**src/rtl/fetch_pkg.sv**
```systemverilog
`default_nettype none
// ============================================================================
// Module      : fetch_pkg
// Description : Shared types and constants for the instruction fetch unit.
// Revision    : 1.0 - initial release
// ============================================================================
package fetch_pkg;

    typedef enum logic [0:0] {
        FETCH = 1'b0,
        DRAIN = 1'b1
    } fetch_state_e;

    typedef struct packed {
        logic [63:0] pc;
        logic [31:0] instr;
    } fetch_entry_t;

    localparam logic [31:0] BUBBLE_INSTR     = 32'h0;
    localparam logic [63:0] DEFAULT_RESET_PC = 64'h0;

    function automatic logic [63:0] align_pc(input logic [63:0] addr);
        return {addr[63:2], 2'b00};
    endfunction

endpackage
`default_nettype wire

```
**src/rtl/fetch_queue.sv**
```systemverilog
`default_nettype none
// ============================================================================
// Module      : fetch_queue
// Description : Small circular FIFO of fetched {pc, instr} entries.
// Revision    : 1.0 - initial release
// ============================================================================
module fetch_queue
    import fetch_pkg::*;
#(
    parameter int DEPTH = 2,
    parameter int CW    = $clog2(DEPTH + 1)
) (
    input  logic         clk,
    input  logic         reset,
    input  logic         push,
    input  fetch_entry_t push_data,
    input  logic         pop,
    input  logic         clear,
    output logic [CW-1:0] count,
    output fetch_entry_t head
);

    localparam int PW = (DEPTH > 1) ? $clog2(DEPTH) : 1;

    fetch_entry_t    r_mem [DEPTH];
    logic [PW-1:0]   r_rd_ptr;
    logic [PW-1:0]   r_wr_ptr;
    logic [CW-1:0]   r_count;

    // Explicit wrap so non-power-of-two depths work.
    function automatic logic [PW-1:0] next_ptr(input logic [PW-1:0] p);
        return (p == PW'(DEPTH - 1)) ? '0 : p + PW'(1);
    endfunction

    always_ff @(posedge clk or negedge reset) begin
        if (!reset) begin
            r_rd_ptr <= '0;
            r_wr_ptr <= '0;
            r_count  <= '0;
        end else if (clear) begin
            r_rd_ptr <= '0;
            r_wr_ptr <= '0;
            r_count  <= '0;
        end else begin
            if (push) r_wr_ptr <= next_ptr(r_wr_ptr);
            if (pop)  r_rd_ptr <= next_ptr(r_rd_ptr);
            r_count <= r_count + CW'(push) - CW'(pop);
        end
    end

    always_ff @(posedge clk) begin
        if (push && !clear) r_mem[r_wr_ptr] <= push_data;
    end

    assign count = r_count;
    assign head  = r_mem[r_rd_ptr];

endmodule
`default_nettype wire

```
**src/rtl/fetch_unit.sv**
```systemverilog
`default_nettype none
// ============================================================================
// Module      : fetch_unit
// Description : In-order instruction fetch with bounded queue and flush drain.
// Revision    : 1.0 - initial release
// ============================================================================
module fetch_unit
    import fetch_pkg::*;
#(
    parameter logic [63:0] RESET_PC = DEFAULT_RESET_PC,
    parameter int          QDEPTH   = 2
) (
    input  logic        clk,
    input  logic        reset,
    input  logic        stall,
    input  logic        flush,
    input  logic [63:0] redirect_pc,
    output logic        imem_req,
    output logic [63:0] imem_addr,
    input  logic        imem_gnt,
    input  logic        imem_rvalid,
    input  logic [31:0] imem_rdata,
    output logic [31:0] Instruction,
    output logic [63:0] PC_Out,
    output logic        fetch_valid
);

    localparam int CW = $clog2(QDEPTH + 1);

    fetch_state_e  r_state;
    logic [63:0]   r_pc;
    logic [CW-1:0] r_inflight;
    logic [CW-1:0] r_drop_cnt;

    logic [CW-1:0] w_count;
    logic [CW:0]   w_outstanding;
    fetch_entry_t  w_head;
    fetch_entry_t  w_push_data;
    logic          w_accept;
    logic          w_push;
    logic          w_pop;
    logic          w_stale_rv;
    logic [CW-1:0] w_flush_drop;

    assign w_outstanding = {1'b0, r_inflight} + {1'b0, w_count};
    assign imem_req      = reset && (r_state == FETCH) && !flush
                           && (w_outstanding < (CW+1)'(QDEPTH));
    assign imem_addr     = r_pc;
    assign w_accept      = imem_req && imem_gnt;

    // Responses return in order, so the oldest outstanding request sits
    // inflight words behind the current pc.
    assign w_push            = imem_rvalid && (r_state == FETCH) && !flush && (r_inflight != '0);
    assign w_push_data.pc    = r_pc - (64'(r_inflight) << 2);
    assign w_push_data.instr = imem_rdata;

    assign fetch_valid = (w_count != '0);
    assign w_pop       = fetch_valid && !stall && !flush;
    assign Instruction = fetch_valid ? w_head.instr : BUBBLE_INSTR;
    assign PC_Out      = fetch_valid ? w_head.pc    : 64'h0;

    // A response arriving with the flush is already stale and is not waited for.
    assign w_stale_rv   = imem_rvalid && ((r_inflight != '0) || (r_drop_cnt != '0));
    assign w_flush_drop = r_inflight + r_drop_cnt + CW'(w_accept) - CW'(w_stale_rv);

    fetch_queue #(
        .DEPTH (QDEPTH)
    ) u_queue (
        .clk       (clk),
        .reset     (reset),
        .push      (w_push),
        .push_data (w_push_data),
        .pop       (w_pop),
        .clear     (flush),
        .count     (w_count),
        .head      (w_head)
    );

    always_ff @(posedge clk or negedge reset) begin
        if (!reset) begin
            r_state    <= FETCH;
            r_pc       <= RESET_PC;
            r_inflight <= '0;
            r_drop_cnt <= '0;
        end else if (flush) begin
            r_pc       <= align_pc(redirect_pc);
            r_inflight <= '0;
            r_drop_cnt <= w_flush_drop;
            r_state    <= (w_flush_drop != '0) ? DRAIN : FETCH;
        end else begin
            case (r_state)
                FETCH: begin
                    if (w_accept) r_pc <= r_pc + 64'd4;
                    r_inflight <= r_inflight + CW'(w_accept) - CW'(w_push);
                end
                DRAIN: begin
                    if (r_drop_cnt == '0) begin
                        r_state <= FETCH;
                    end else if (imem_rvalid) begin
                        r_drop_cnt <= r_drop_cnt - CW'(1);
                        if (r_drop_cnt == CW'(1)) r_state <= FETCH;
                    end
                end
                default: r_state <= FETCH;
            endcase
        end
    end

endmodule
`default_nettype wire

```
**config.mk**
```make
export PLATFORM = asap7
export DESIGN_NAME = fetch_unit
export DESIGN_NICKNAME = d
export VERILOG_FILES = /design/src/rtl/fetch_pkg.sv /design/src/rtl/fetch_queue.sv /design/src/rtl/fetch_unit.sv
export SDC_FILE = /design/constraint.sdc
export NUM_CORES = 1
export LEC_CHECK = 0
export BUFFER_PORTS_ARGS = -buffer_cell BUFx4_ASAP7_75t_R
export CAP_MARGIN = 5
export CORE_MARGIN = 1.5
export CORE_UTILIZATION = 35
export CORNER = BC
export CTS_BUF_LIST = BUFx8_ASAP7_75t_R
export DETAILED_ROUTE_END_ITERATION = 10
export PLACE_DENSITY = 0.6
export SLEW_MARGIN = 10
export SYNTH_ARGS = -nofsm -noshare
export SYNTH_HDL_FRONTEND = slang
export SYNTH_HIERARCHICAL = 1
export SYNTH_MINIMUM_KEEP_SIZE = 0
export SYNTH_SLANG_ARGS = --single-unit
```
**constraint.sdc**
```tcl
# times in ps, capacitances in fF
create_clock -name clk -period 280 [get_ports clk]
set_input_delay 14 -clock clk [delete_from_list [all_inputs] [get_ports clk]]
set_output_delay 14 -clock clk [all_outputs]
set_load 0.5 [all_outputs]
```
Yosys cells after proc, flatten, opt, wreduce, memory -nomap -nowiden

Memory sizes are Yosys's and may differ from the RTL's.
Index checks and enable logic that the tools add are counted.
W data, S select, Z words.

Register bits after elaboration: 73
Bits in latches: 0
Memory bits (writable): 192
Bits in read-only memories: 0
Input port bits: 102
Output and inout bits: 162
Logic and storage cells: 78
Memories: 1

Add/sub/neg operators: 13
$mul: 0
Divide/modulo/power cells: 0
Magnitude comparators: 1
Eq/ne operators: 3
Shift-type cells: 0
Muxes and demuxes: 26
Bitwise operators: 1
Reductions and logical operators: 26

Memory list:

| name          | depth | bits a word | read ports | clocked after Yosys merged registers in | write ports | RTL line          | text |
|---|---|---|---|---|---|---|---|
| u_queue.r_mem | 2     | 96          | 1          | 0                                       | 1           | fetch_queue.sv:25 | `fetch_entry_t r_mem [DEPTH];` |

Operators by type and width:

| cell                    | count |
|---|---|
| $mux W64                | 4 |
| $add A64 B3 Y64 const B | 1 |
| $sub A64 B4 Y64         | 1 |
| $mux W32                | 1 |
| $reduce_bool A2 Y1      | 9 |
| $mux W1                 | 14 |
| $mux W2                 | 7 |
| $logic_and A1 B1 Y1     | 11 |
| $add A2 B1 Y2           | 3 |
| $sub A2 B1 Y2           | 3 |
| $ne A2 B2 Y1 const B    | 2 |
| $add A2 B2 Y3           | 1 |
| $lt A3 B2 Y1 const B    | 1 |
| $reduce_and A3 Y1       | 1 |
| $add A1 B1 Y1 const B   | 2 |
| $add A2 B2 Y2           | 1 |
| $eq A2 B1 Y1 const B    | 1 |
| $logic_not A1 Y1        | 2 |
| $logic_not A2 Y1        | 1 |
| $reduce_and A2 Y1       | 1 |
| $sub A2 B1 Y2 const B   | 1 |
| $logic_or A1 B1 Y1      | 1 |
| $not A1 Y1              | 1 |

Depth between registers and ports, before layout

Gate-level depths: netlist (run 1).

Depth in word-level cells: 10
Depth in mapped cells: 13
Depth with buffers taken out: 11

Modules after synthesis

Netlist (run 1), hierarchy kept.

Modules (own cells, without submodules):

| module      | times used | cells an instance | area an instance (sq um) | sequential area each (sq um) |
|---|---|---|---|---|
| fetch_queue | 1          | 955               | 121.918                  | 57.504 |
| fetch_unit  | 1          | 852               | 101.608                  | 25.398 |

Least setup slack after synthesis (run 1)

Ideal clock, no wire load.

Path kind: reg2reg
Start: register r_inflight[1]
End: register r_state
Library setup time: 14.7 ps
Arrival time: 303.4 ps
Data required time: 265.3 ps
Path slack: -38.1 ps
Stages on the path, launching flop included: 12
Path buffers: 2
Clock period less this slack: 318.1 ps
Path through: DFFASRHQNx1 -> AND4x1 -> AND2x2 -> INVx1 -> BUFx2 -> BUFx2 -> FAx1 -> XNOR2x2 -> XNOR2x2 -> XNOR2x2 -> OR3x1 -> OA21x2

Word-level cells in the longest chain between the ends: 9
Elaborated cells between the ends (all ways): 13
Classes of those cells: 4 x add/sub; 1 x order compare; 2 x mux; 6 x reduce/logical

RTL lines:

| what                   | RTL line         | text |
|---|---|---|
| from (decl)            | fetch_unit.sv:32 | `logic [CW-1:0] r_inflight;` |
| from (signal assigned) | fetch_unit.sv:94 | `r_inflight <= r_inflight + CW'(w_accept) - CW'(w_push);` |
| $add A2 B2 Y3          | fetch_unit.sv:45 | `assign w_outstanding = {1'b0, r_inflight} + {1'b0, w_count};` |
| $lt A3 B2 Y1           | fetch_unit.sv:47 | `&& (w_outstanding < (CW+1)'(QDEPTH));` |
| $logic_and A1 B1 Y1    | fetch_unit.sv:47 |  |
| $logic_and A1 B1 Y1    | fetch_unit.sv:49 | `assign w_accept = imem_req && imem_gnt;` |
| $add A2 B1 Y2          | fetch_unit.sv:64 | `assign w_flush_drop = r_inflight + r_drop_cnt + CW'(w_accept) - CW'(w_stale_rv);` |
| $sub A2 B1 Y2 *        | fetch_unit.sv:64 |  |
| $reduce_bool A2 Y1 *   | fetch_unit.sv:89 | `r_state <= (w_flush_drop != '0) ? DRAIN : FETCH;` |
| $mux W1 *              | fetch_unit.sv:89 |  |
| $mux W1 *              | fetch_unit.sv:85 | `end else if (flush) begin` |
| to (signal assigned)   | fetch_unit.sv:89 |  |
| to (decl)              | fetch_unit.sv:30 | `fetch_state_e r_state;` |

Mark *: on every way between the ends. The rest lies on a longest branch, timed or not.
A chain may end at the register's enable or synchronous reset.

Final worst setup path (run 1)

Start: register u_queue.r_count[0] (netlist: u_queue/count[0])
End: output port Instruction[15]

Word-level cells in the longest chain between the ends: 2

RTL lines:

| what                   | RTL line          | text |
|---|---|---|
| from (decl)            | fetch_queue.sv:28 | `logic [CW-1:0] r_count;` |
| from (signal assigned) | fetch_queue.sv:47 | `r_count <= r_count + CW'(push) - CW'(pop);` |
| $reduce_bool A2 Y1     | fetch_unit.sv:57  | `assign fetch_valid = (w_count != '0);` |
| $mux W32               | fetch_unit.sv:59  | `assign Instruction = fetch_valid ? w_head.instr : BUBBLE_INSTR;` |
| to (decl)              | fetch_unit.sv:23  | `output logic [31:0] Instruction,` |

No other way between the ends.

==> results of run 1 <==
[worst paths after layout]
check                                           from                    to  slack (ps)  depth (start not counted)
worst min register to register  u_queue/r_mem[0][79]  u_queue/r_mem[0][79]          46                          2
max in group asynchronous                      reset         imem_addr[48]         209                          7
worst max register to register          imem_addr[6]         imem_addr[25]           5                          8
min in group asynchronous                      reset         imem_addr[52]          16                          6
worst min-delay path                  redirect_pc[2]          imem_addr[2]           4                          5
worst max-delay path                u_queue/count[0]       Instruction[15]           3                          5
[critical path, cell delays in order, from the launching register on]
cell         delay [ps]
DFFASRHQNx1          46
INVx2                10
OR2x2                22
BUFx10               20
AND2x4               38
BUFx4                18
[per-stage QoR]
step,area [um2],TNS [ps],util (%),hold slack (ps)
floorplan,227,-0.514,-,-2.90
global placement,258,0,40.8,34.0
detailed placement,258,0,40.8,34.2
CTS,290,0,45.7,0.100
global route,290,-60.0,45.9,1.03
finish,290,0,45.9,4.20
[power groups by stage]
stage / clock network [uW] / logic (uW) / registers [uW]
2_1_floorplan: 0 / 1390 / 2250
3_3_place_gp: 0 / 1710 / 2300
3_5_place_dp: 0 / 1730 / 2300
4_1_cts: 1300 / 1870 / 2260
5_1_grt: 1350 / 1970 / 2280
6_report: 1280 / 1870 / 2260
[sequential cells by signal, summed over array words and instances (netlist names)]
| register | flops |
|---|---|
| u_queue/r_mem | 192 |
| u_queue/count | 2 |
| r_state | 1 |
| imem_addr | 62 |
| u_queue/r_wr_ptr | 1 |
| u_queue/r_rd_ptr | 1 |
| r_inflight | 2 |
| r_drop_cnt | 2 |
[metal layers]
metal	vias to the layer above	global-route usage (%)	share of wire, %	wire length (um)
M1	7225	-	-	-
M2	9729	20.8	40	2410
M3	1094	17.3	46	2770
M4	201	2.95	10	606
M5	0	1.87	3.4	202
M6	0	0	0	0
M7	-	0	0	0
[what timing repair did]
action | in CTS | in global routing
endpoints found under the setup margin | 0 | 65
gates resized for setup | 0 | 17
hold buffers | 311 | 1
endpoints found under the hold margin | 200 | 1
setup buffers | 0 | 2
[final cells by class]
cell class              count  area (um2)  area share, %
inverters                 190        8.37           2.88
clock inverters            16       0.875          0.301
flip-flops and latches    263        82.9           28.5
clock buffers              45        7.87           2.71
well taps                 233        6.79           2.34
multi-input cells        1201         120           41.4
tie cells                  77        3.37           1.16
repair buffers            672        59.9           20.6
[kinds of logic after synthesis]
logic type      synth area share (%)
buf+inv                         9.47
other cells                   0.0587
flops                           37.1
compound gates                  19.8
fa+ha+maj                      0.241
xor+xnor                        5.38
simple gates                    27.9
[placed cells by master (no fill, tap or decap), types with 3 or more instances in the layout]
master,count
OR5x1,12
OR2x2,10
DFFHQNx1,192
AND2x2,122
TIELOx1,6
INVx1,195
DFFASRHQNx1,71
BUFx6f,19
XNOR2x2,74
OR4x1,31
NAND2x1,107
AO221x1,22
AOI211x1,5
AND2x4,8
INVx3,3
AND4x1,65
BUFx8,45
NOR2x1,214
AO22x1,11
BUFx2,312
BUFx3,79
BUFx4,259
OAI21x1,12
AO32x1,18
INVx2,7
AND5x1,18
OA211x2,10
OR3x1,29
AND3x1,51
OA21x2,107
NOR3x1,5
TIEHIx1,71
AO21x1,249
==> impl_metrics.py, run 1 <==
metrics = {
    "run_status": {
        "outcome": "complete, no violations",
    },
    "route": {
        "drc": 0,
        "wl_per_cell_um": 2.22,
        "drtIter0Drc": 472,
        "via_per_inst": 6.77,
        "ant_nets": 0,
        "drtPass1Iterations": 4,
        "wl_mm": 5.98,
        "via_count": 18200,
    },
    "clocking": {
        "clkSlewWorstSetupHoldPaths_ps": 11,
        "h-tree-depth": 2,
        "cts_buffer_depth": 3,
        "cts_buffers": 34,
        "cts_tree": "built",
        "clock_sinks": 263,
        "clk_latency_ps": 64,
        "cts_root_buffer": "BUFx8",
    },
    "power": {
        "cellLeakagePower_uw": 0.187,
        "swShare_pct": 28.8,
        "power_frac_comb_pct": 34.6,
        "clockPowerShare_pct": 23.7,
        "power-per-cell-area_nw_per_um2": 18700,
        "power.total_uw": 5420,
        "power_switching_uw": 1560,
        "cellInternalPower_uw": 3860,
        "seq_power_share_pct": 41.7,
        "max-vdd-ir-drop_mv": 5.09,
    },
    "logic_synthesis": {
        "syn_inst": 1807,
        "ys_async_sr_fraction_pct": 27.0,
        "yosysTopAreaCellShare_pct": 25.0,
        "yosysSeqAreaShare_pct": 37.1,
        "synth_cell_types": 41,
        "ys_top_cells_by_count": "249 x AO21x1, 214 x NOR2x1, 192 x DFFHQNx1",
        "netlist.top_cell.by_area": "DFFHQNx1",
        "ys_top_cells_by_area": "DFFHQNx1 25%, DFFASRHQNx1 12%, AO21x1 9.7%",
        "synth_seq_cells": 263,
        "yosysWarningCount": 33,
        "avgSynthCellArea_um2": 0.124,
        "syn_area_um2": 224,
        "synth.most_common_cell": "AO21x1",
        "synthFlopType": "DFFHQNx1",
    },
    "finish": {
        "instances_no_fill": 2697,
        "drive_gt1_share_pct": 43.5,
        "n_antenna_cell": 0,
        "fillers": 3216,
        "nets": 2543,
        "area_delta_synth_final_pct": 30.0,
    },
    "die": {
        "io_pins": 264,
        "die_area_um2": 799,
        "die_y_um": 28.3,
        "die_x_um": 28.3,
        "num_rows": 93,
        "core-area_um2": 633,
        "initial_core_util_pct": 35.3,
    },
    "timing": {
        "tightest_slew_ps": 145,
        "clock.fmax_ghz": 3.61,
        "clock-skew-final_ps": 5.27,
        "timing.final.crit_share_pct": 98.9,
        "finalWorstSetupSlack_ps": 3.06,
        "drv_slew": 0,
        "setup_viol": 0,
        "post-route-min-period_ps": 277,
        "relSlewSlack_pct": 54.7,
        "hold_viol": 0,
    },
    "job": {
        "maxCapViolCount": 0,
    },
    "worst_setup_path": {
        "start_kind": "register",
        "crit_fanout": 53,
        "end_kind": "output pin",
        "cp.required_ps": 266,
        "critPathArrivalTime_ps": 263,
        "path_class": "register to output pin",
    },
    "hold_path": {
        "hp-class": "input pin to register",
    },
    "global_routing": {
        "grt_pass1_vias": 17000,
        "grt_pass1_wl_mm": 9.13,
        "gr-total-overflow": 0,
        "grt_max_degree": 72,
        "grt_usage_pct": 8.80,
    },
    "placement": {
        "hpwl_mm": 4.38,
        "gp_congestion": 0.579,
        "dpl_worst_slack_ps": 10.2,
        "portBuffers": 259,
        "dp.cells": 2322,
    },
}
No activity file was read; power rests on OpenSTA's default activity.
==> run 2: changes to the inputs <==
--- a/config.mk
+++ b/config.mk
@@ -7,12 +7,13 @@
 export LEC_CHECK = 0
 export BUFFER_PORTS_ARGS = -buffer_cell BUFx4_ASAP7_75t_R
 export CAP_MARGIN = 5
+export CORE_ASPECT_RATIO = 2
 export CORE_MARGIN = 1.5
-export CORE_UTILIZATION = 35
+export CORE_UTILIZATION = 44
 export CORNER = BC
 export CTS_BUF_LIST = BUFx8_ASAP7_75t_R
 export DETAILED_ROUTE_END_ITERATION = 10
-export PLACE_DENSITY = 0.6
+export PLACE_DENSITY = 0.71
 export SLEW_MARGIN = 10
 export SYNTH_ARGS = -nofsm -noshare
 export SYNTH_HDL_FRONTEND = slang
==> impl_metrics.py, run 2 (synthesis gave the netlist of run 1 again) <==
metrics = {
    "job": {
        "maxCapViolCount": 0,
    },
    "die": {
        "core-area_um2": 502,
        "die_x_um": 18.9,
        "die_y_um": 34.9,
        "io_pins": 264,
        "num_rows": 117,
        "die_area_um2": 660,
        "initial_core_util_pct": 44.6,
    },
    "route": {
        "ant_nets": 0,
        "wl_per_cell_um": 2.08,
        "drtIter0Drc": 492,
        "wl_mm": 5.66,
        "via_count": 18200,
        "drtPass1Iterations": 6,
        "via_per_inst": 6.68,
        "drc": 0,
    },
    "timing": {
        "hold_viol": 0,
        "tightest_slew_ps": 180,
        "setup_viol": 0,
        "clock-skew-final_ps": 6.91,
        "clock.fmax_ghz": 3.58,
        "post-route-min-period_ps": 279,
        "drv_slew": 0,
        "relSlewSlack_pct": 43.7,
        "timing.final.crit_share_pct": 99.8,
        "rsz0062_at_grt": "true",
    },
    "worst_setup_path": {
        "cpPeakStageDelay_ps": 49,
        "critPathArrivalTime_ps": 340,
        "start_kind": "register",
        "cpMostUsedCell": "OR4x1",
        "reg2reg_depth": 7,
        "crit_fanout": 8,
        "endpoint": "imem_addr[33]",
        "cp.required_ps": 341,
        "timing.reg2reg.setup_slack_ps": 0.7,
        "end_kind": "register",
        "cp_slowest_cell": "DFFASRHQNx1",
        "r2r_end": "imem_addr[33]",
        "r2r-start": "imem_addr[2]",
        "crit_start": "imem_addr[2]",
        "path_class": "register to register",
        "crit_chain": "OR5x1 -> OR4x1 -> OR3x1 -> OR4x1 -> OA211x2 -> AO221x1 -> BUFx2",
    },
    "hold_path": {
        "hp-class": "input pin to register",
        "holdPathStages": 5,
    },
    "clocking": {
        "cts_tree": "built",
        "clkSlewWorstSetupHoldPaths_ps": 12,
        "cts_buffers": 28,
        "cts_buffer_depth": 3,
        "clock_sinks": 263,
        "h-tree-depth": 1,
        "clk_latency_ps": 67,
        "cts_root_buffer": "BUFx8",
    },
    "finish": {
        "largest_reg_flops": 192,
        "n_antenna_cell": 0,
        "final_area_um2": 290,
        "fillers": 2527,
        "final_common_cell": "BUFx2",
        "area_delta_synth_final_pct": 29.7,
        "top_register": "u_queue/r_mem",
        "layout_common_cells": "342 x BUFx2, 259 x BUFx4, 249 x AO21x1, 214 x NOR2x1, 197 x INVx1",
        "nets": 2571,
        "drive_gt1_share_pct": 43.7,
    },
    "run_status": {
        "outcome": "complete, no violations",
    },
    "placement": {
        "gp_congestion": 0.603,
        "hpwl_mm": 4.10,
        "portBuffers": 259,
        "post_dp_cell_area_um2": 258,
    },
    "global_routing": {
        "grt_pass1_wl_mm": 8.91,
        "grt_usage_pct": 10.0,
        "gr-total-overflow": 0,
        "grt_pass1_vias": 17200,
        "grt_max_degree": 98,
    },
    "power": {
        "power-per-cell-area_nw_per_um2": 17700,
        "cellLeakagePower_uw": 0.186,
        "max-vdd-ir-drop_mv": 8.02,
        "power.total_uw": 5140,
    },
}
## run 2: cell count changes in the layout (fill, tap and decap cells not counted), moves of 2 or more
cell	before	now
BUFx2	312	342
BUFx8	45	30
AND2x2	122	128
AND2x4	8	2
BUFx3	79	85
BUFx6f	19	15
INVx2	7	4
INVx3	3	6
INVx1	195	197
## run 2: layout make-up
| type | instances | area (um2) | share of cell area [%] |
|---|---|---|---|
| inverters | 190 | 8.34 | 2.88 |
| repair buffers | 706 | 62.4 | 21.5 |
| tie cells | 77 | 3.37 | 1.16 |
| flip-flops and latches | 263 | 82.9 | 28.6 |
| clock buffers | 30 | 5.25 | 1.81 |
| well taps | 234 | 6.82 | 2.35 |
| clock inverters | 18 | 1.04 | 0.357 |
| multi-input cells | 1201 | 120 | 41.3 |
## run 2: repair_timing
item | CTS | global route
setup endpoints to repair | 0 | 46
hold endpoints to repair | 205 | 0
hold buffers | 342 | 0
setup buffers | 0 | 5
resized for setup | 0 | 7
## run 2: worst min-delay path by stage
stage                                from              endpoint  slack [ps]
after floorplan                     reset         imem_addr[10]          -3
after global placement    redirect_pc[57]         imem_addr[57]          33
after detailed placement  redirect_pc[57]         imem_addr[57]          33
after CTS                  imem_rdata[19]  u_queue/r_mem[1][19]        0.02
after global routing       imem_rdata[19]  u_queue/r_mem[1][19]         0.6
final                         imem_rvalid         r_inflight[1]           5
## run 2: power by group
group / switching (uW) / internal [uW]
sequential: 327 / 1940
combinational: 674 / 1180
clock: 511 / 504
## run 2: stage by stage
stage	std cells	utilization (%)	setup WS (ps)	TNS [ps]	hold slack [ps]
floorplan	1881	-	-0.514	-0.514	-2.90
detailed placement	2324	51.5	11.8	0	33.4
global route	2719	57.8	-6.43	-143	0.612
global placement	2324	51.5	13.7	0	33.1
finish	2719	57.8	0.693	0	4.66
CTS	2714	57.7	2.56	0	0.0154
## run 2: critical path: cells and delay by family, from the launching register on
family                 cells  cell delay, ps
buffers and inverters      1              14
AO/OA/AOI/OAI              2              50
AND/OR/NAND/NOR            4             156
flip-flops                 1              49
## run 2: metal layers
metal  up-vias  GRT usage (%)  wire (um)
M2        9604           21.7       2040
M3        1083           21.7       2870
M1        7275              -          -
M6           0              0          0
M4         186           2.43        529
M5           2           2.60        214
M7           -              0          0
==> run 3: changes to the inputs <==
--- a/config.mk
+++ b/config.mk
@@ -13,7 +13,7 @@
 export CORNER = BC
 export CTS_BUF_LIST = BUFx8_ASAP7_75t_R
 export DETAILED_ROUTE_END_ITERATION = 10
-export PLACE_DENSITY = 0.71
+export PLACE_DENSITY = 0.68
 export SLEW_MARGIN = 10
 export SYNTH_ARGS = -nofsm -noshare
 export SYNTH_HDL_FRONTEND = slang
==> impl_metrics.py, run 3 (synthesis gave the netlist of run 1 again) <==
metrics = {
    "run_status": {
        "outcome": "finished with violations",
        "failed_checks": "negative setup slack",
    },
    "timing": {
        "relSlewSlack_pct": 46.7,
        "setup_viol": 12,
        "hold_viol": 0,
        "clock.fmax_ghz": 3.45,
        "post-route-min-period_ps": 290,
        "drv_slew": 0,
        "rsz0062_at_grt": "false",
        "clock-skew-final_ps": 4.95,
        "timing.final.crit_share_pct": 103,
        "finalSetupTns_ps": -74.4,
        "tightest_slew_ps": 171,
        "finalWorstSetupSlack_ps": -9.63,
    },
    "finish": {
        "drive_gt1_share_pct": 44.6,
        "area_delta_synth_final_pct": 30.6,
        "nets": 2565,
        "final_area_um2": 292,
        "final_common_cell": "BUFx2",
        "n_antenna_cell": 0,
        "seqCellArea_um2": 82.9,
        "layout_common_cells": "332 x BUFx2, 259 x BUFx4, 249 x AO21x1, 214 x NOR2x1, 193 x INVx1",
        "largest_reg_flops": 192,
        "multi_input_area_um2": 121,
        "fillers": 2535,
        "top_register": "u_queue/r_mem",
    },
    "global_routing": {
        "grt_max_degree": 118,
        "gr-total-overflow": 0,
        "grt_usage_pct": 9.94,
        "grt_pass1_vias": 17000,
        "grt_pass1_wl_mm": 8.81,
    },
    "placement": {
        "portBuffers": 259,
        "hpwl_mm": 4.06,
        "post_dp_cell_area_um2": 258,
        "gp_congestion": 0.580,
    },
    "power": {
        "swShare_pct": 28.9,
        "power_frac_comb_pct": 35.1,
        "power_switching_uw": 1530,
        "power.total_uw": 5280,
        "cellInternalPower_uw": 3750,
        "cellLeakagePower_uw": 0.190,
        "power-per-cell-area_nw_per_um2": 18100,
        "max-vdd-ir-drop_mv": 10.1,
        "seq_power_share_pct": 43.2,
        "clockPowerShare_pct": 21.7,
    },
    "die": {
        "die_x_um": 18.9,
        "die_y_um": 34.9,
        "initial_core_util_pct": 44.6,
        "die_area_um2": 660,
        "io_pins": 264,
        "num_rows": 117,
        "core-area_um2": 502,
    },
    "worst_setup_path": {
        "critPathArrivalTime_ps": 276,
        "cp.required_ps": 266,
        "end_kind": "output pin",
        "path_class": "register to output pin",
        "cpPeakStageDelay_ps": 58,
        "crit_fanout": 76,
        "cp.buffers_inverters": 2,
        "start_kind": "register",
        "cp_slowest_cell": "DFFASRHQNx1",
        "critPathTopFamily": "flip-flops",
        "timing.reg2reg.setup_slack_ps": 6,
        "crit_chain": "BUFx10 -> NAND2x1 -> OA21x2 -> AND2x2 -> BUFx4",
    },
    "clocking": {
        "cts_buffer_depth": 3,
        "clk_latency_ps": 66,
        "clkSlewWorstSetupHoldPaths_ps": 14,
        "h-tree-depth": 1,
        "clock_sinks": 263,
        "cts_buffers": 28,
        "cts_tree": "built",
        "cts_root_buffer": "BUFx8",
    },
    "route": {
        "via_per_inst": 6.66,
        "wl_mm": 5.69,
        "drc": 0,
        "drtIter0Drc": 360,
        "ant_nets": 0,
        "wl_per_cell_um": 2.10,
        "drtPass1Iterations": 4,
        "via_count": 18100,
    },
    "hold_path": {
        "hp-class": "input pin to register",
    },
    "job": {
        "maxCapViolCount": 0,
    },
}
[run 3: cell count changes in the layout (fill, tap and decap cells not counted), moves of 4 or more]
cell,before,now
BUFx2,342,332
NAND2x1,107,90
BUFx8,30,38
NAND2x2,0,17
INVx1,197,193
[run 3: what timing repair did]
| item | CTS | global route |
|---|---|---|
| gates resized for setup | 0 | 24 |
| setup buffers | 0 | 6 |
| endpoints found under the setup margin | 0 | 84 |
| hold endpoints to repair | 207 | 0 |
| hold buffers | 332 | 0 |
[run 3: path summary, 6_finish.rpt]
path                                   endpoint  cells past startpoint                  from
setup / recovery                 Instruction[5]                      5      u_queue/r_rd_ptr
hold / removal             u_queue/r_mem[1][12]                      5        imem_rdata[12]
setup reg to reg                  imem_addr[49]                      8          imem_addr[2]
hold reg to reg            u_queue/r_mem[0][79]                      2  u_queue/r_mem[0][79]
max in group asynchronous         imem_addr[53]                      6                 reset
min in group asynchronous         imem_addr[49]                      5                 reset
[run 3: routing by layer]
layer | global-route usage [%] | vias to the layer above | wire [um]
M7 | 0 | - | 0
M6 | 0 | 0 | 0
M5 | 2.40 | 0 | 184
M4 | 2.67 | 158 | 550
M3 | 21.6 | 1082 | 2950
M2 | 21.4 | 9578 | 2010
M1 | - | 7267 | -
[run 3: stage by stage]
stage,utilization (%),instances,setup WS (ps),hold slack [ps]
after floorplan,-,1881,-0.514,-2.90
after global placement,51.4,2325,12.2,33.1
after detailed placement,51.4,2325,9.85,33.8
after CTS,57.7,2709,3.13,0.0758
after global routing,58.2,2717,1.91,1.07
final,58.2,2717,-9.63,4.42
[run 3: power groups by stage]
stage          combinational (uW)  clock, uW  sequential [uW]
6_report                     1860       1140             2280
5_1_grt                      1940       1200             2300
2_1_floorplan                1390          0             2250
4_1_cts                      1830       1160             2260
3_3_place_gp                 1670          0             2300
3_5_place_dp                 1690          0             2310
[run 3: final cells by class]
class,count,area share [%]
Clock buffer,38,2.28
Timing Repair Buffer,700,21.3
Sequential cell,263,28.4
Inverter,190,2.86
Tie cell,77,1.15
Tap cell,234,2.34
Clock inverter,14,0.280
Multi-Input combinational cell,1201,41.4
[run 3: worst register-to-register path: stages (launching register included)]
cell	delay (ps)
DFFASRHQNx1	50
OR5x1	34
OR4x2	43
OR5x1	40
BUFx6f	18
NOR2x1	20
AND4x1	24
AO221x1	15
BUFx2	14
